`config.mk`:
```
export PLATFORM = asap7
export DESIGN_NAME = fetch_unit_flat
export DESIGN_NICKNAME = d
export VERILOG_FILES = /design/src/rtl/fetch_unit_pkg.sv /design/src/rtl/fetch_unit_if.sv /design/src/rtl/fetch_unit_pc_counter.sv /design/src/rtl/fetch_unit.sv /design/src/flat_wrapper.sv
export SDC_FILE = /design/constraint.sdc
export NUM_CORES = 1
export LEC_CHECK = 0
export BUFFER_PORTS_ARGS = -buffer_cell BUFx2_ASAP7_75t_R
export CORE_ASPECT_RATIO = 0.6
export CORE_MARGIN = 3
export CORE_UTILIZATION = 53
export CORNER = TC
export DETAILED_ROUTE_END_ITERATION = 8
export HOLD_SLACK_MARGIN = 10.0
export PLACE_DENSITY = 0.83
export SYNTH_ARGS = -nofsm -noshare
export SYNTH_HDL_FRONTEND = slang
export SYNTH_SLANG_ARGS = --single-unit
```
`constraint.sdc`:
```
# times in ps, capacitances in fF
create_clock -name clk -period 645 [get_ports clk]
set_clock_uncertainty 5 [all_clocks]
set_input_delay 32.25 -clock clk [delete_from_list [all_inputs] [get_ports clk]]
set_output_delay 32.25 -clock clk [all_outputs]
set_load 0.5 [all_outputs]
```
`src/rtl/fetch_unit_pkg.sv`:
```
// Shared fetch/decode definitions: widths, opcode field position, opcode set and FSM states.
package fetch_unit_pkg;

   localparam int unsigned ADDR_W     = 16;
   localparam int unsigned INSTR_W    = 16;
   localparam int unsigned OPCODE_W   = 5;
   localparam int unsigned OPCODE_MSB = INSTR_W - 1;
   localparam int unsigned OPCODE_LSB = INSTR_W - OPCODE_W;

   // Full opcode set, shared with the decoder
   localparam logic [OPCODE_W-1:0] OP_NOP    = 5'd0;
   localparam logic [OPCODE_W-1:0] OP_ADD    = 5'd1;
   localparam logic [OPCODE_W-1:0] OP_SUB    = 5'd2;
   localparam logic [OPCODE_W-1:0] OP_MOV    = 5'd3;
   localparam logic [OPCODE_W-1:0] OP_INC    = 5'd4;
   localparam logic [OPCODE_W-1:0] OP_DEC    = 5'd5;
   localparam logic [OPCODE_W-1:0] OP_AND    = 5'd6;
   localparam logic [OPCODE_W-1:0] OP_OR     = 5'd7;
   localparam logic [OPCODE_W-1:0] OP_XOR    = 5'd8;
   localparam logic [OPCODE_W-1:0] OP_NOT    = 5'd9;
   localparam logic [OPCODE_W-1:0] OP_SHL    = 5'd10;
   localparam logic [OPCODE_W-1:0] OP_SHR    = 5'd11;
   localparam logic [OPCODE_W-1:0] OP_LOAD   = 5'd12;
   localparam logic [OPCODE_W-1:0] OP_STORE  = 5'd13;
   localparam logic [OPCODE_W-1:0] OP_LOADI  = 5'd14;
   localparam logic [OPCODE_W-1:0] OP_CMP    = 5'd15;
   localparam logic [OPCODE_W-1:0] OP_JF     = 5'd16;
   localparam logic [OPCODE_W-1:0] OP_LOADBR = 5'd17;
   localparam logic [OPCODE_W-1:0] OP_HALT   = 5'd31;

   typedef enum logic {
      S_FETCH  = 1'b0,
      S_HALTED = 1'b1
   } fetch_state_e;

   function automatic logic [OPCODE_W-1:0] get_opcode(input logic [INSTR_W-1:0] word);
      return word[OPCODE_MSB -: OPCODE_W];
   endfunction

endpackage

```
`src/rtl/fetch_unit_if.sv`:
```
// Fetch-stage bus: instruction-memory handshake, redirect input and the IR presented to decode.
interface fetch_unit_if;

   logic                                   imem_req;
   logic [fetch_unit_pkg::ADDR_W-1:0]      imem_addr;
   logic                                   imem_ready;
   logic [fetch_unit_pkg::INSTR_W-1:0]     imem_rdata;
   logic                                   stall;
   logic                                   redirect_valid;
   logic [fetch_unit_pkg::ADDR_W-1:0]      redirect_pc;
   logic [fetch_unit_pkg::INSTR_W-1:0]     ir;
   logic                                   ir_valid;
   logic [fetch_unit_pkg::OPCODE_W-1:0]    opcode;
   logic [fetch_unit_pkg::ADDR_W-1:0]      ir_pc;
   logic                                   halted;

   modport master (
      output imem_req, imem_addr, ir, ir_valid, opcode, ir_pc, halted,
      input  imem_ready, imem_rdata, stall, redirect_valid, redirect_pc
   );

   modport slave (
      input  imem_req, imem_addr, ir, ir_valid, opcode, ir_pc, halted,
      output imem_ready, imem_rdata, stall, redirect_valid, redirect_pc
   );

endinterface

```
`src/rtl/fetch_unit_pc_counter.sv`:
```
// Program counter: sync reset to RESET_PC, redirect load beats increment, wraps mod 2^ADDR_W.
module pc_counter
   import fetch_unit_pkg::*;
#(
   parameter logic [ADDR_W-1:0] RESET_PC = '0
) (
   input  logic              clk,
   input  logic              rst,
   input  logic              load,
   input  logic [ADDR_W-1:0] load_pc,
   input  logic              inc,
   output logic [ADDR_W-1:0] pc
);

   always_ff @(posedge clk) begin
      if (rst) begin
         pc <= RESET_PC;
      end else if (load) begin
         pc <= load_pc;
      end else if (inc) begin
         pc <= pc + ADDR_W'(1);
      end
   end

endmodule

```
`src/rtl/fetch_unit.sv`:
```
// Instruction fetch stage: PC, imem handshake, instruction register with stall hold,
// redirect flush and HALT stop.
module fetch_unit
   import fetch_unit_pkg::*;
#(
   parameter logic [ADDR_W-1:0] RESET_PC = '0
) (
   input logic          clk,
   input logic          rst,
   fetch_unit_if.master bus
);

   fetch_state_e         state;
   logic [INSTR_W-1:0]   ir;
   logic                 ir_valid;
   logic [ADDR_W-1:0]    ir_pc;
   logic                 halted;
   logic [ADDR_W-1:0]    pc;
   logic                 req;
   logic                 accept;

   // Request only when the IR slot is free or being consumed this cycle
   assign req    = !rst && (state == S_FETCH) && (!ir_valid || !bus.stall);
   assign accept = req && bus.imem_ready && !bus.redirect_valid;

   pc_counter #(
      .RESET_PC (RESET_PC)
   ) u_pc_counter (
      .clk     (clk),
      .rst     (rst),
      .load    (bus.redirect_valid),
      .load_pc (bus.redirect_pc),
      .inc     (accept),
      .pc      (pc)
   );

   // Redirect outranks accept; a speculatively fetched HALT is undone by the redirect
   always_ff @(posedge clk) begin
      if (rst) begin
         state    <= S_FETCH;
         ir       <= '0;
         ir_valid <= 1'b0;
         ir_pc    <= '0;
         halted   <= 1'b0;
      end else if (bus.redirect_valid) begin
         state    <= S_FETCH;
         ir_valid <= 1'b0;
         halted   <= 1'b0;
      end else if (accept) begin
         ir       <= bus.imem_rdata;
         ir_pc    <= pc;
         ir_valid <= 1'b1;
         if (get_opcode(bus.imem_rdata) == OP_HALT) begin
            state  <= S_HALTED;
            halted <= 1'b1;
         end
      end else if (ir_valid && !bus.stall) begin
         ir_valid <= 1'b0;
      end
   end

   assign bus.imem_req  = req;
   assign bus.imem_addr = pc;
   assign bus.ir        = ir;
   assign bus.ir_valid  = ir_valid;
   assign bus.opcode    = get_opcode(ir);
   assign bus.ir_pc     = ir_pc;
   assign bus.halted    = halted;

endmodule

```
`src/flat_wrapper.sv`:
```
// flat-port wrapper written by rule: the top's interface ports become plain ports
module fetch_unit_flat import fetch_unit_pkg::*;
#(
   parameter logic [ADDR_W-1:0] RESET_PC = '0
)
  (clk, rst, bus_imem_req, bus_imem_addr, bus_ir, bus_ir_valid, bus_opcode, bus_ir_pc, bus_halted, bus_imem_ready, bus_imem_rdata, bus_stall, bus_redirect_valid, bus_redirect_pc);
  fetch_unit_if bus_i ();
  input logic clk;
  input logic rst;
  output wire logic [$bits(bus_i.imem_req)-1:0] bus_imem_req;
  output wire logic [$bits(bus_i.imem_addr)-1:0] bus_imem_addr;
  output wire logic [$bits(bus_i.ir)-1:0] bus_ir;
  output wire logic [$bits(bus_i.ir_valid)-1:0] bus_ir_valid;
  output wire logic [$bits(bus_i.opcode)-1:0] bus_opcode;
  output wire logic [$bits(bus_i.ir_pc)-1:0] bus_ir_pc;
  output wire logic [$bits(bus_i.halted)-1:0] bus_halted;
  input wire logic [$bits(bus_i.imem_ready)-1:0] bus_imem_ready;
  input wire logic [$bits(bus_i.imem_rdata)-1:0] bus_imem_rdata;
  input wire logic [$bits(bus_i.stall)-1:0] bus_stall;
  input wire logic [$bits(bus_i.redirect_valid)-1:0] bus_redirect_valid;
  input wire logic [$bits(bus_i.redirect_pc)-1:0] bus_redirect_pc;
  assign bus_imem_req = bus_i.imem_req;
  assign bus_imem_addr = bus_i.imem_addr;
  assign bus_ir = bus_i.ir;
  assign bus_ir_valid = bus_i.ir_valid;
  assign bus_opcode = bus_i.opcode;
  assign bus_ir_pc = bus_i.ir_pc;
  assign bus_halted = bus_i.halted;
  assign bus_i.imem_ready = bus_imem_ready;
  assign bus_i.imem_rdata = bus_imem_rdata;
  assign bus_i.stall = bus_stall;
  assign bus_i.redirect_valid = bus_redirect_valid;
  assign bus_i.redirect_pc = bus_redirect_pc;
  fetch_unit #(.RESET_PC(RESET_PC)) u_core (.clk(clk), .rst(rst), .bus(bus_i));
endmodule
```
`asap7_excerpts/config.mk`:
```
# Some lines of asap7/config.mk
# The design's config.mk overrides what is set with ?=.
export DONT_USE_CELLS          = *x1p*_ASAP7* *xp*_ASAP7*
export DONT_USE_CELLS          += SDF* ICG*
export IO_PLACER_H             ?= M4
export IO_PLACER_V             ?= M5
export MIN_ROUTING_LAYER       ?= M2
export MIN_CLK_ROUTING_LAYER   ?= M4
export MAX_ROUTING_LAYER       ?= M7
```
`asap7_excerpts/tech.lef`:
```
# Some lines of asap7/lef/asap7_tech_1x_201209.lef
LAYER M1
  TYPE ROUTING ;
  DIRECTION VERTICAL ;
  PITCH 0.036 ;
  WIDTH 0.018 ;
END M1
LAYER M2
  TYPE ROUTING ;
  DIRECTION HORIZONTAL ;
  WIDTH 0.018 ;
  PITCH 0.045 0.036 ;
END M2
LAYER M3
  TYPE ROUTING ;
  DIRECTION VERTICAL ;
  PITCH 0.036 ;
  WIDTH 0.018 ;
END M3
LAYER M4
  TYPE ROUTING ;
  DIRECTION HORIZONTAL ;
  PITCH 0.048 ;
  WIDTH 0.024 ;
END M4
LAYER M5
  TYPE ROUTING ;
  DIRECTION VERTICAL ;
  PITCH 0.048 ;
  WIDTH 0.024 ;
END M5
LAYER M6
  TYPE ROUTING ;
  DIRECTION HORIZONTAL ;
  PITCH 0.064 ;
  WIDTH 0.032 ;
END M6
LAYER M7
  TYPE ROUTING ;
  DIRECTION VERTICAL ;
  PITCH 0.064 ;
  WIDTH 0.032 ;
  TYPE ROUTING ;
  DIRECTION VERTICAL ;
END M7
# Some lines of asap7/lef/asap7sc7p5t_28_R_1x_220121a.lef
SITE asap7sc7p5t
  CLASS CORE ;
  SIZE 0.054 BY 0.270 ;
END asap7sc7p5t
```
`asap7_excerpts/setRC.tcl`:
```
# Some lines of asap7/setRC.tcl
# Resistance in kohm and capacitance in fF, per um of wire. Final timing uses extracted values instead.
set_layer_rc -layer M2 -resistance 4.62311E-02 -capacitance 1.84542E-01
set_layer_rc -layer M3 -resistance 3.63251E-02 -capacitance 1.53955E-01
set_layer_rc -layer M4 -resistance 2.03083E-02 -capacitance 1.89434E-01
set_layer_rc -layer M5 -resistance 1.93005E-02 -capacitance 1.71593E-01
set_layer_rc -layer M6 -resistance 1.18619E-02 -capacitance 1.76146E-01
set_layer_rc -layer M7 -resistance 1.25311E-02 -capacitance 1.47030E-01
set_wire_rc -signal -resistance 3.23151E-02 -capacitance 1.73323E-01
set_wire_rc -clock -resistance 5.13971E-02 -capacitance 1.44549E-01
```
`asap7_excerpts/cells.lib`:
```
/* An excerpt, not the whole library; the values are those that the flow read. Cells: for some kinds
   of gate, the type with the most total area after synthesis of the first run. It also covers part
   of the worst setup path after layout of the first run. Some of that path's arcs have their delay
   table, in full. Where several tables fit an arc's edges, the slowest sets its delay; tables that
   set no delay on this path are left out. All files have the units and conditions of the first.
   Everything else is left out. */
/* asap7/lib/NLDM/asap7sc7p5t_AO_RVT_TT_nldm_211120.lib.gz */
library (asap7sc7p5t_AO_RVT_TT_nldm_211120) {
  delay_model : table_lookup;
  capacitive_load_unit (1,ff);
  leakage_power_unit : "1pW";
  time_unit : "1ps";
  voltage_unit : "1V";
  input_threshold_pct_fall : 50;
  input_threshold_pct_rise : 50;
  nom_temperature : 25;
  nom_voltage : 0.7;
  output_threshold_pct_fall : 50;
  output_threshold_pct_rise : 50;
  slew_lower_threshold_pct_fall : 10;
  slew_lower_threshold_pct_rise : 10;
  slew_upper_threshold_pct_fall : 90;
  slew_upper_threshold_pct_rise : 90;
  operating_conditions (PVT_0P7V_25C) {
    process : 1;
    temperature : 25;
    voltage : 0.7;
  }
  lu_table_template (delay_template_7x7_x1) {
    variable_1 : input_net_transition;
    variable_2 : total_output_net_capacitance;
  }
  cell (AO221x2_ASAP7_75t_R) {
    area : 0.16038;
    pin (Y) {
      direction : output;
      function : "(A1 * A2) + (B1 * B2) + (C)";
      max_capacitance : 92.16;
      timing () {
        related_pin : "C";
        timing_sense : positive_unate;
        timing_type : combinational;
        when : "(A1 * !A2 * B1 * !B2)";
        cell_fall (delay_template_7x7_x1) {
          index_1 ("5, 10, 20, 40, 80, 160, 320");
          index_2 ("1.44, 2.88, 5.76, 11.52, 23.04, 46.08, 92.16");
          values ( \
            "35.9169, 40.0922, 46.7276, 57.7817, 77.5435, 115.364, 190.348", \
            "37.1842, 41.3602, 47.9695, 59.029, 78.79, 116.643, 191.596", \
            "39.6526, 43.8206, 50.47, 61.5362, 81.2976, 119.134, 194.113", \
            "44.5759, 48.7228, 55.3513, 66.3547, 86.1175, 123.959, 198.919", \
            "53.119, 57.4415, 64.2103, 75.4269, 95.2374, 133.112, 208.085", \
            "65.5423, 70.1064, 77.1802, 88.6279, 108.667, 146.837, 221.76", \
            "82.8297, 87.8469, 95.4042, 107.206, 127.672, 165.797, 240.987" \
          );
        }
      }
    }
    pin (A1) {
      direction : input;
      capacitance : 0.47135;
    }
    pin (A2) {
      direction : input;
      capacitance : 0.437134;
    }
    pin (B1) {
      direction : input;
      capacitance : 0.517559;
    }
    pin (B2) {
      direction : input;
      capacitance : 0.484716;
    }
    pin (C) {
      direction : input;
      capacitance : 0.481283;
    }
  }
}
/* asap7/lib/NLDM/asap7sc7p5t_INVBUF_RVT_TT_nldm_220122.lib.gz */
library (asap7sc7p5t_INVBUF_RVT_TT_nldm_211120) {
  cell (BUFx2_ASAP7_75t_R) {
    area : 0.0729;
    leakage_power () {
      value : 136.426;
    }
    pin (Y) {
      direction : output;
      function : "A";
      max_capacitance : 92.16;
    }
    pin (A) {
      direction : input;
      capacitance : 0.534279;
    }
  }
  cell (INVx1_ASAP7_75t_R) {
    area : 0.04374;
    leakage_power () {
      value : 51.1588;
    }
    pin (Y) {
      direction : output;
      function : "!A";
      max_capacitance : 46.08;
    }
    pin (A) {
      direction : input;
      capacitance : 0.619928;
    }
  }
}
/* asap7/lib/NLDM/asap7sc7p5t_OA_RVT_TT_nldm_211120.lib.gz */
library (asap7sc7p5t_OA_RVT_TT_nldm_211120) {
  cell (OA211x2_ASAP7_75t_R) {
    area : 0.11664;
    leakage_power () {
      value : 158.446;
    }
    pin (Y) {
      direction : output;
      function : "(A1 * B * C) + (A2 * B * C)";
      max_capacitance : 92.16;
    }
    pin (A1) {
      direction : input;
      capacitance : 0.488092;
    }
    pin (A2) {
      direction : input;
      capacitance : 0.516908;
    }
    pin (B) {
      direction : input;
      capacitance : 0.393812;
    }
    pin (C) {
      direction : input;
      capacitance : 0.404454;
    }
  }
}
/* asap7/lib/NLDM/asap7sc7p5t_SEQ_RVT_TT_nldm_220123.lib */
library (asap7sc7p5t_SEQ_RVT_TT_nldm_220123) {
  cell (DFFHQNx1_ASAP7_75t_R) {
    area : 0.2916;
    leakage_power () {
      value : 229.737;
    }
    pin (QN) {
      direction : output;
      function : "IQN";
      max_capacitance : 46.08;
    }
    pin (CLK) {
      direction : input;
      capacitance : 0.474736;
    }
    pin (D) {
      direction : input;
      capacitance : 0.558822;
    }
    ff (IQN,IQNN) {
      clocked_on : "CLK";
      next_state : "!D";
    }
  }
}
/* asap7/lib/NLDM/asap7sc7p5t_SIMPLE_RVT_TT_nldm_211120.lib.gz */
library (asap7sc7p5t_SIMPLE_RVT_TT_nldm_211120) {
  lu_table_template (delay_template_7x7_x1) {
    variable_1 : input_net_transition;
    variable_2 : total_output_net_capacitance;
  }
  cell (AND2x2_ASAP7_75t_R) {
    area : 0.08748;
    pin (Y) {
      direction : output;
      function : "(A * B)";
      max_capacitance : 92.16;
      timing () {
        related_pin : "A";
        timing_sense : positive_unate;
        timing_type : combinational;
        cell_fall (delay_template_7x7_x1) {
          index_1 ("5, 10, 20, 40, 80, 160, 320");
          index_2 ("1.44, 2.88, 5.76, 11.52, 23.04, 46.08, 92.16");
          values ( \
            "19.9919, 23.1239, 28.4419, 38.1415, 57.0317, 94.551, 169.473", \
            "21.725, 24.9537, 30.1952, 40.002, 58.8645, 96.4032, 171.287", \
            "25.4196, 28.5315, 33.8085, 43.554, 62.4467, 99.9708, 174.893", \
            "32.0602, 35.2617, 40.5906, 50.3558, 69.2527, 106.786, 181.715", \
            "42.0096, 45.4473, 51.0381, 60.9304, 79.8153, 117.313, 192.227", \
            "56.0245, 59.8294, 65.762, 75.786, 94.7709, 132.358, 207.182", \
            "75.3548, 79.7091, 86.2756, 96.7841, 115.751, 153.2, 228.1" \
          );
        }
      }
    }
    pin (A) {
      direction : input;
      capacitance : 0.483326;
    }
    pin (B) {
      direction : input;
      capacitance : 0.526322;
    }
  }
  cell (NAND2x1_ASAP7_75t_R) {
    area : 0.08748;
    leakage_power () {
      value : 91.2355;
    }
    pin (Y) {
      direction : output;
      function : "(!A) + (!B)";
      max_capacitance : 46.08;
    }
    pin (A) {
      direction : input;
      capacitance : 0.990183;
    }
    pin (B) {
      direction : input;
      capacitance : 0.990331;
    }
  }
}
```
* Use of the excerpt's cells after synthesis of the first run
** Cells by type
- DFFHQNx1 :: number 50, area of all instances 14.580 um2
- OA211x2 :: number 38, area of all instances 4.432 um2
- INVx1 :: number 54, area of all instances 2.362 um2
- BUFx2 :: number 24, area of all instances 1.750 um2
- NAND2x1 :: number 20, area of all instances 1.750 um2
- AND2x2 :: number 7, area of all instances 0.612 um2
- AO221x2 :: number 1, area of all instances 0.160 um2
- types not in the excerpt (28) :: number 109, area of all instances 12.028 um2
- total :: number 303, area of all instances 37.675 um2

* Cell delays on the worst setup path of the routed design of the first run
With extracted wires. A load is pins plus wire; the timer also models wire resistance, so a delay can differ from the table's value at that load.
** Start of the path
- Path type :: reg-to-reg
- Clock arrival at the launching flip-flop :: 58.1 ps
** Arcs
- DFFHQNx1 :: timing arc CLK->QN, edges rise->fall, wire delay to the input 0.0 ps, input slew 27.9 ps, fanout 4, load capacitance 2.84 fF, cell delay 65.8 ps, arrival at the output 123.9 ps
- AND2x2 :: timing arc A->Y, edges fall->fall, wire delay to the input 0.2 ps, input slew 35.0 ps, fanout 2, load capacitance 0.96 fF, cell delay 29.3 ps, arrival at the output 153.5 ps
- OA211x2 :: timing arc B->Y, edges fall->fall, wire delay to the input 0.0 ps, input slew 9.0 ps, fanout 41, load capacitance 31.02 fF, cell delay 81.8 ps, arrival at the output 235.3 ps
- OA211x2 :: timing arc B->Y, edges fall->fall, wire delay to the input 17.6 ps, input slew 137.0 ps, fanout 1, load capacitance 0.55 fF, cell delay 74.0 ps, arrival at the output 326.9 ps
- AO221x2 :: timing arc C->Y, edges fall->fall, wire delay to the input 0.0 ps, input slew 16.3 ps, fanout 1, load capacitance 0.70 fF, cell delay 36.6 ps, arrival at the output 363.6 ps
** End of the path
- Arrival time :: 363.7 ps
- Required time :: 695.9 ps
- Slack :: 332.3 ps

==> results.yml, run 1 <==
outcome:
  status: "finished, final reports clean"
worst_setup_path:
  crit_path_end_kind: "register"
  critPathKind: "register to register"
  worstSetupStartpointType: "register"
  worst_ep_required_time_ps: 696
  arrival_ps: 364
  cp_max_fo: 41
clock_tree:
  clk_path_buf_depth: 2
  cts_tree: "built"
  clk_latency_ps: 59
  clkTransAtPathRegs_ps: 28
  root_buffer: "BUFx4"
  clock_sinks: 50
  h-tree-depth: 2
  cts_made_buffers: 5
power_and_ir_drop:
  internal_power_w: 0.000134
  power.share.clock_pct: 26.2
  p_switching_w: 0.0000511
  power_leakage_nw: 40.7
  p_comb_share_pct: 18.5
  p_per_area_nw_per_um2: 4090
  switching_share_pct: 27.5
  seqPwrFrac_pct: 55.3
  vdd_drop_max_v: 0.00264
floorplan:
  rows: 23
  die_w_um: 16.9
  start_util_pct: 55.9
  die-area_um2: 212
  coreArea_um2: 67.4
  die_height_um: 12.5
  io_pins: 93
placed_design:
  dp_hpwl_um: 801
  dpl_cell_area_um2: 43.8
  dpl.cell_count: 416
  place.gp.congestion: 0.539
  port_buffers: 92
synth:
  synth_area_per_cell_um2: 0.124
  ys_ff_latch: 50
  ys_seq_area_share_pct: 38.7
  async_flop_share_pct: 0
  ys_types: 35
  syn_area_um2: 37.7
  synth_nets: 340
  syn_inst: 303
  yosysMostFrequentCell: "INVx1"
  synth_top_area_share_pct: 38.7
  synth_common_cells: "INVx1 (54), DFFHQNx1 (50), OA211x2 (38)"
  yosysWarnings: 1
  ys.flop_type: "DFFHQNx1"
  synth_area_leaders: "DFFHQNx1 (39%), OA211x2 (12%), INVx1 (6.3%), BUFx2 (4.6%), NAND2x1 (4.6%)"
  yosysTopAreaCell: "DFFHQNx1"
sta:
  slew_viol_final: 0
  finalSetupTns_ps: 0
  hold_viol: 0
  rsz0062_at_grt: "no"
  worstMarginPinSlew_ps: 163
  finalSetupViolCount: 0
  relSlewSlack_pct: 49.0
  period_needed_ps: 313
  min_period_over_period_pct: 48.5
  fmax_mhz: 3200
final_layout:
  final_layout_size_suffix_gt1_share_pct: 49.6
  syn_to_final_growth_pct: 20.5
  stdcell_area_um2: 45.4
  fin_cells: 435
  fin_nets: 425
  fin_util_pct: 67.4
  diodes: 0
hold_path:
  min_path_type: "input pin to register"
drt:
  via_per_inst: 7.12
  drt-wirelength-per-cell_um: 2.37
  route.vias.total: 3097
  firstDrtPassIters: 4
  drc_errors: 0
  ant_nets: 0
  wl_mm: 1.03
  initialDrtViolationCount: 100
global_routing:
  gr-total-overflow: 0
  grt_pass1_wl_mm: 1.52
  grt_pass1_vias: 2728
  grt_usage_pct: 5.70
  grt_max_degree: 51
run:
  drv_cap: 0
placed cells by master (no fill, tap or decap), types with 7 or more instances in the layout:
cell type / count
BUFx2: 103
INVx1: 54
DFFHQNx1: 50
OA211x2: 38
NAND2x1: 20
OR2x2: 19
OR3x1: 12
AND3x1: 10
NOR2x1: 8
AND2x2: 7
registers in the layout, summed over array words and instances (netlist names):
name and count:
u_core.bus.ir_pc 16, u_core.bus.ir 16, u_core.state 1, u_core.u_pc_counter.pc 16
u_core.bus.ir_valid 1
layout make-up:
type | instances | area (um^2)
Multi-Input combinational cell | 172 | 18.7
Timing Repair Buffer | 104 | 7.60
Tap cell | 46 | 1.34
Sequential cell | 50 | 14.6
Clock inverter | 2 | 0.146
Inverter | 55 | 2.42
Fill cell | 379 | 22.0
Clock buffer | 6 | 0.627
power by group through the flow:
stage	logic [W]	clock network, W	registers, W
6_report	0.0000344	0.0000486	0.000103
4_1_cts	0.0000350	0.0000486	0.000102
5_1_grt	0.0000367	0.0000512	0.000103
3_3_place_gp	0.0000332	0	0.000106
2_1_floorplan	0.0000223	0	0.000105
3_5_place_dp	0.0000336	0	0.000106
critical path: stages, from the launching register on:
cell,delay [ps]
DFFHQNx1,66
AND2x2,29
OA211x2,82
OA211x2,74
AO221x2,37
through the flow:
stage / setup WS (ps) / hold slack (ps) / total power [W]
3_5_place_dp: 293 / 54.7 / 0.000140
6_report: 332 / 10.6 / 0.000186
3_3_place_gp: 298 / 55.9 / 0.000139
5_1_grt: 327 / 10.4 / 0.000191
2_1_floorplan: 381 / 41.1 / 0.000128
4_1_cts: 343 / 10.7 / 0.000186
logic make-up after synthesis:
group,Yosys count,share of synthesized area (%)
compound gates,73,24.6
xor+xnor,2,0.890
buf+inv,81,11.7
flops,50,38.7
simple gates,97,24.1
timing repair:
item | in CTS | in global routing
setup buffers | 0 | 0
endpoints found under the hold margin | 12 | 0
hold buffers | 11 | 0
resized for setup | 0 | 0
layer usage:
| layer | track usage (%) | wire [um] | vias to the layer above |
|---|---|---|---|
| M1 | - | - | 1193 |
| M2 | 11.8 | 352 | 1575 |
| M3 | 9.81 | 413 | 253 |
| M4 | 3.36 | 160 | 74 |
| M5 | 3.16 | 103 | 2 |
| M6 | 0 | 0 | 0 |
| M7 | 0 | 0 | - |
worst paths after layout:
| kind | from | to | slack (ps) | cells after the start |
|---|---|---|---|---|
| setup reg to reg | u_core.state | u_core.u_pc_counter.pc[13] | 332 | 4 |
| hold / removal | bus_redirect_pc[11] | u_core.u_pc_counter.pc[11] | 11 | 3 |
| hold reg to reg | u_core.bus.ir_pc[13] | u_core.bus.ir_pc[13] | 55 | 1 |
| setup / recovery | u_core.state | u_core.u_pc_counter.pc[13] | 332 | 4 |
(Power assumes the default switching activity.)
==> run 2: changes to the inputs <==
--- a/config.mk
+++ b/config.mk
@@ -5,14 +5,15 @@
 export SDC_FILE = /design/constraint.sdc
 export NUM_CORES = 1
 export LEC_CHECK = 0
+export ABC_AREA = 1
 export BUFFER_PORTS_ARGS = -buffer_cell BUFx2_ASAP7_75t_R
 export CORE_ASPECT_RATIO = 0.6
 export CORE_MARGIN = 3
-export CORE_UTILIZATION = 53
+export CORE_UTILIZATION = 48
 export CORNER = TC
 export DETAILED_ROUTE_END_ITERATION = 8
 export HOLD_SLACK_MARGIN = 10.0
-export PLACE_DENSITY = 0.83
+export PLACE_DENSITY = 0.78
 export SYNTH_ARGS = -nofsm -noshare
 export SYNTH_HDL_FRONTEND = slang
 export SYNTH_SLANG_ARGS = --single-unit
==> constraint.sdc (replaced) <==
# times in ps, capacitances in fF
create_clock -name clk -period 270 [get_ports clk]
set_clock_uncertainty 5 [all_clocks]
set_input_delay 13.5 -clock clk [delete_from_list [all_inputs] [get_ports clk]]
set_output_delay 13.5 -clock clk [all_outputs]
set_load 0.5 [all_outputs]
==> run 2 against run 1 <==
  * Clock-buffer cell count did not move
  * Sequential share of layout area fell by 5.9 points
  * Setup slack got worse by 320 ps
  * Synthesized cell count rose by 6.9%
  * Cell count rose by 30%
  * Clock power rose by 130%
  * Combinational power rose to 3.4 times the previous value
  * Critical path depth rose by 3
  * Critical path type unchanged
==> results.yml, run 2 <==
worst_setup_path:
  r2r_setup_slack_ps: 8
  critPathKind: "register to register"
  arrival_ps: 311
  ff2ff_path_depth: 7
  cp_max_fo: 7
  crit_path_end_kind: "register"
  reg2reg_from: "u_core.u_pc_counter.pc[0]"
  worst_ep_required_time_ps: 319
  r2r_end: "u_core.u_pc_counter.pc[12]"
  worstSetupStartpointType: "register"
power_and_ir_drop:
  power_leakage_nw: 49.6
  vdd_drop_max_v: 0.00312
  p_comb_share_pct: 24.5
  p_per_area_nw_per_um2: 8480
  switching_share_pct: 29.1
  internal_power_w: 0.000335
  p_switching_w: 0.000137
  seqPwrFrac_pct: 51.6
  power.share.clock_pct: 23.8
drt:
  drc_errors: 0
  route.vias.total: 3472
  drt-wirelength-per-cell_um: 2.01
  firstDrtPassIters: 4
  wl_m3_um: 465
  initialDrtViolationCount: 51
  via_per_inst: 6.12
  wl_mm: 1.14
  m4_length_um: 163
  ant_nets: 0
  wl_m2_um: 443
hold_path:
  hold_path_end: "u_core.u_pc_counter.pc[9]"
  whs_path_depth: 6
  hp-start: "bus_imem_ready"
  min_path_type: "input pin to register"
placed_design:
  dpl.cell_count: 455
  place.gp.congestion: 0.563
  port_buffers: 92
  dp_hpwl_um: 848
clock_tree:
  clk_latency_ps: 59
  cts_made_buffers: 5
  cts_tree: "built"
  root_buffer: "BUFx4"
  clkTransAtPathRegs_ps: 28
  clock_sinks: 50
  h-tree-depth: 2
  clk_path_buf_depth: 2
synth:
  yosysMostFrequentCell: "INVx1"
  async_flop_share_pct: 0
  synth_top_area_share_pct: 36.8
  ys.flop_type: "DFFHQNx1"
  synth_common_cells: "INVx1 (60), DFFHQNx1 (50), AOI21x1 (49)"
  synth_area_per_cell_um2: 0.122
  yosysWarnings: 1
  synth_area_leaders: "DFFHQNx1 (37%), AOI21x1 (14%), INVx1 (6.6%), NOR2x1 (5.7%), OAI21x1 (5.6%)"
  syn_inst: 324
  ys_types: 26
  synth_nets: 361
  ys_seq_area_share_pct: 36.8
  yosysTopAreaCell: "DFFHQNx1"
  ys_ff_latch: 50
  syn_area_um2: 39.6
run:
  drv_cap: 0
final_layout:
  syn_to_final_growth_pct: 40.5
  top_regs: "u_core.bus.ir x16, u_core.bus.ir_pc x16, u_core.u_pc_counter.pc x16"
  diodes: 0
  fin_util_pct: 70.7
  final_common_cell: "BUFx2"
  fin_nets: 554
  final_cell_mix: "BUFx2 (190), INVx1 (60), DFFHQNx1 (50)"
  fin_cells: 567
  final_layout_size_suffix_gt1_share_pct: 46.6
global_routing:
  grt_pass1_vias: 3229
  gr-total-overflow: 0
  grt_usage_pct: 5.83
  grt_pass1_wl_mm: 1.71
  grt_max_degree: 37
sta:
  slew_viol_final: 0
  period_needed_ps: 262
  fmax_mhz: 3820
  relSlewSlack_pct: 61.8
  min_period_over_period_pct: 97.0
  worstMarginPinSlew_ps: 122
  hold_viol: 0
  finalSetupViolCount: 0
floorplan:
  die_w_um: 17.7
  start_util_pct: 50.3
  coreArea_um2: 78.7
  die-area_um2: 231
  rows: 25
  io_pins: 93
  die_height_um: 13.0
outcome:
  status: "finished, final reports clean"
## run 2: cell families after synthesis
family	count (synthesis)	share of synthesized area, %
XOR/XNOR	1	0.405
flip-flops	50	36.8
AO/OA/AOI/OAI	105	30.3
buffers and inverters	91	13.3
AND/OR/NAND/NOR	77	19.2
## run 2: what timing repair did
item / in CTS / in global routing
hold endpoints to repair: 34 / 0
pin swaps: 0 / 1
setup buffers: 0 / 6
gates cloned: 1 / 0
hold buffers: 98 / 0
setup endpoints to repair: 6 / 36
resized for setup: 2 / 1
## run 2: metal layers
layer  global-route usage, %  up-vias  share of wire [%]
M1                         -     1401                  -
M2                      12.8     1773                 39
M3                      10.2      239                 41
M4                      3.49       59                 14
M5                      1.99        0                5.7
M6                         0        0                  0
M7                         0        -                  0
## run 2: metrics by stage
stage	setup slack, ps	setup TNS [ps]	cell area (um^2)	hold slack, ps	total power, W
after floorplan	30.2	0	39.6	13.1	0.000310
after global placement	-5.46	-10.5	47.0	33.1	0.000341
after detailed placement	-10.2	-27.6	47.0	33.4	0.000341
after CTS	2.18	0	54.9	11.5	0.000470
after global routing	-0.424	-0.424	55.7	17.2	0.000486
final	8.04	0	55.7	14.5	0.000472
## run 2: worst max path at each step
stage | slack [ps] | from | end | cells after the start
after floorplan | 30 | u_core.u_pc_counter.pc[1] | u_core.u_pc_counter.pc[12] | 7
after global placement | -5 | u_core.state | u_core.u_pc_counter.pc[13] | 8
after detailed placement | -10 | u_core.state | u_core.u_pc_counter.pc[13] | 8
after CTS | 2 | u_core.state | u_core.bus.ir[1] | 8
after global routing | -0.4 | u_core.u_pc_counter.pc[0] | u_core.u_pc_counter.pc[12] | 7
final | 8 | u_core.u_pc_counter.pc[0] | u_core.u_pc_counter.pc[12] | 7
## run 2: power by group through the flow
stage	logic [W]	clock network [W]	registers, W
after floorplan	0.0000597	0	0.000250
after global placement	0.0000879	0	0.000253
after detailed placement	0.0000887	0	0.000253
after CTS	0.000113	0.000113	0.000243
after global routing	0.000122	0.000119	0.000244
final	0.000116	0.000113	0.000244
## run 2: worst max-delay path, stage by stage (launching register included)
cell      delay [ps]
DFFHQNx1          70
NOR2x1            28
NAND2x1           50
NOR2x2            32
NAND2x1           27
NOR2x1            16
OAI21x1           16
AOI21x1           11
## run 2: final cells by class
| type | count | area [um^2] |
|---|---|---|
| multi-input combinational | 183 | 19.8 |
| timing repair buffer | 210 | 16.0 |
| clock buffer | 6 | 0.627 |
| fill | 387 | 23.1 |
| timing repair inverter | 1 | 0.0875 |
| sequential | 50 | 14.6 |
| clock inverter | 1 | 0.0729 |
| tap | 50 | 1.46 |
| inverter | 66 | 3.05 |
==> run 3: changes to the inputs <==
--- a/config.mk
+++ b/config.mk
@@ -5,11 +5,10 @@
 export SDC_FILE = /design/constraint.sdc
 export NUM_CORES = 1
 export LEC_CHECK = 0
-export ABC_AREA = 1
 export BUFFER_PORTS_ARGS = -buffer_cell BUFx2_ASAP7_75t_R
 export CORE_ASPECT_RATIO = 0.6
-export CORE_MARGIN = 3
-export CORE_UTILIZATION = 48
+export CORE_MARGIN = 1.5
+export CORE_UTILIZATION = 47
 export CORNER = TC
 export DETAILED_ROUTE_END_ITERATION = 8
 export HOLD_SLACK_MARGIN = 10.0
==> run 3 against run 2 <==
  * Non-clock buffer count fell by 42
  * Hold slack got worse by 3.2 ps
  * Sequential power fell by 2%
  * First-iteration DRC count rose by 47%
  * Total power fell by 2.5%
  * Clock-buffer cell count fell by 1
  * Global-route usage rose by 2.2 points
  * Largest power group unchanged
==> results.yml, run 3 (synthesized netlist as in run 1, its figures left out) <==
worst_setup_path:
  r2r_setup_slack_ps: 7
  cp_max_fo: 5
  ff2ff_path_depth: 6
  crit_path_end_kind: "register"
  arrival_ps: 306
  worst_ep_required_time_ps: 313
  critPathKind: "register to register"
  worstSetupStartpointType: "register"
drt:
  firstDrtPassIters: 4
  initialDrtViolationCount: 75
  via_per_inst: 6.62
  wl_m3_um: 389
  route.vias.total: 3331
  ant_nets: 0
  drc_errors: 0
  m4_length_um: 105
  wl_m2_um: 398
  drt-wirelength-per-cell_um: 1.88
  wl_um: 945
sta:
  finalSetupViolCount: 0
  rsz0062_at_grt: "no"
  finalSetupTns_ps: 0
  min_period_over_period_pct: 97.4
  worstMarginPinSlew_ps: 62.7
  relSlewSlack_pct: 80.4
  fmax_mhz: 3800
  period_needed_ps: 263
  hold_viol: 0
  slew_viol_final: 0
final_layout:
  fin_nets: 489
  final_cell_mix: "BUFx2 (146), INVx1 (54), DFFHQNx1 (50)"
  final_common_cell: "BUFx2"
  top_regs: "u_core.bus.ir x16, u_core.bus.ir_pc x16, u_core.u_pc_counter.pc x16"
  syn_to_final_growth_pct: 34.8
  final_layout_size_suffix_gt1_share_pct: 56.7
  fin_cells: 503
  diodes: 0
global_routing:
  grt_pass1_wl_mm: 1.50
  gr-total-overflow: 0
  grt_usage_pct: 7.99
  grt_pass1_vias: 3075
  grt_max_degree: 50
power_and_ir_drop:
  power_w: 0.000460
  p_per_area_nw_per_um2: 9060
  vdd_drop_max_v: 0.00230
  power_leakage_nw: 47.7
clock_tree:
  clk_latency_ps: 59
  cts_made_buffers: 5
  cts_setup_buffers: 0
  cts_tree: "built"
  h-tree-depth: 2
  root_buffer: "BUFx4"
  clkTransAtPathRegs_ps: 30
  clk_path_buf_depth: 2
  clock_sinks: 50
placed_design:
  dpl.cell_count: 441
  place.gp.congestion: 0.552
  port_buffers: 92
  dp_hpwl_um: 710
floorplan:
  die_height_um: 9.94
  die-area_um2: 145
  die_w_um: 14.6
  start_util_pct: 48.5
  rows: 25
  io_pins: 93
  coreArea_um2: 77.6
hold_path:
  min_path_type: "input pin to register"
  whs_path_depth: 4
run:
  drv_cap: 0
outcome:
  status: "finished, final reports clean"
[run 3: changes by cell type in the layout (fill, tap and decap cells not counted), sizes merged, moves of 12 or more]
cell / previous run / this run
BUF: 216 / 173
OA211: 0 / 38
AOI21: 49 / 5
NOR2: 29 / 8
OR2: 1 / 21
AO21: 22 / 5
OAI21: 19 / 2
AOI22: 12 / 0
[run 3: worst max-delay path, cell delays in order (launching register included)]
cell and delay [ps]:
DFFHQNx1 58, OR5x1 57, BUFx3 28, NOR2x1 28, AND4x1 36, AO221x1 21, BUFx2 19
[run 3: routing by layer]
metal | vias up | GRT usage, % | share of wire [%]
M2 | 1718 | 19.5 | 42
M5 | 0 | 2.98 | 5.4
M4 | 64 | 2.88 | 11
M7 | - | 0 | 0
M6 | 0 | 0 | 0
M3 | 228 | 13.8 | 41
M1 | 1321 | - | -
[run 3: final timing paths]
kind,from,to
setup / recovery,u_core.u_pc_counter.pc[4],u_core.u_pc_counter.pc[11]
hold / removal,bus_redirect_valid,u_core.u_pc_counter.pc[14]
hold reg to reg,u_core.bus.ir_pc[9],u_core.bus.ir_pc[9]
setup reg to reg,u_core.u_pc_counter.pc[4],u_core.u_pc_counter.pc[11]
[run 3: through the flow]
step	utilization [%]	area, um^2	hold slack [ps]	worst slack (ps)
global route	65.4	50.8	10.5	0.805
global placement	59.3	46.1	41.8	26.1
CTS	65.4	50.8	10.9	6.80
floorplan	-	37.7	22.4	6.47
detailed placement	59.3	46.1	41.9	20.0
finish	65.4	50.8	11.3	6.97
[run 3: area by class of cell]
cell class	instances	area (um^2)
multi-input combinational	172	18.7
timing repair buffer	168	12.9
clock inverter	3	0.248
tap	50	1.46
clock buffer	5	0.510
sequential	50	14.6
fill	421	26.9
inverter	55	2.42
[run 3: where the power goes]
part / switching, W / internal (W) / total, W
Clock: 0.0000758 / 0.0000394 / 0.000115
Combinational: 0.0000458 / 0.0000586 / 0.000104
Sequential: 0.00000743 / 0.000233 / 0.000240
Total: 0.000129 / 0.000331 / 0.000460
[run 3: timing repair]
action	in CTS	in global routing
hold buffers	54	0
hold endpoints to repair	36	0
resized for setup	0	0
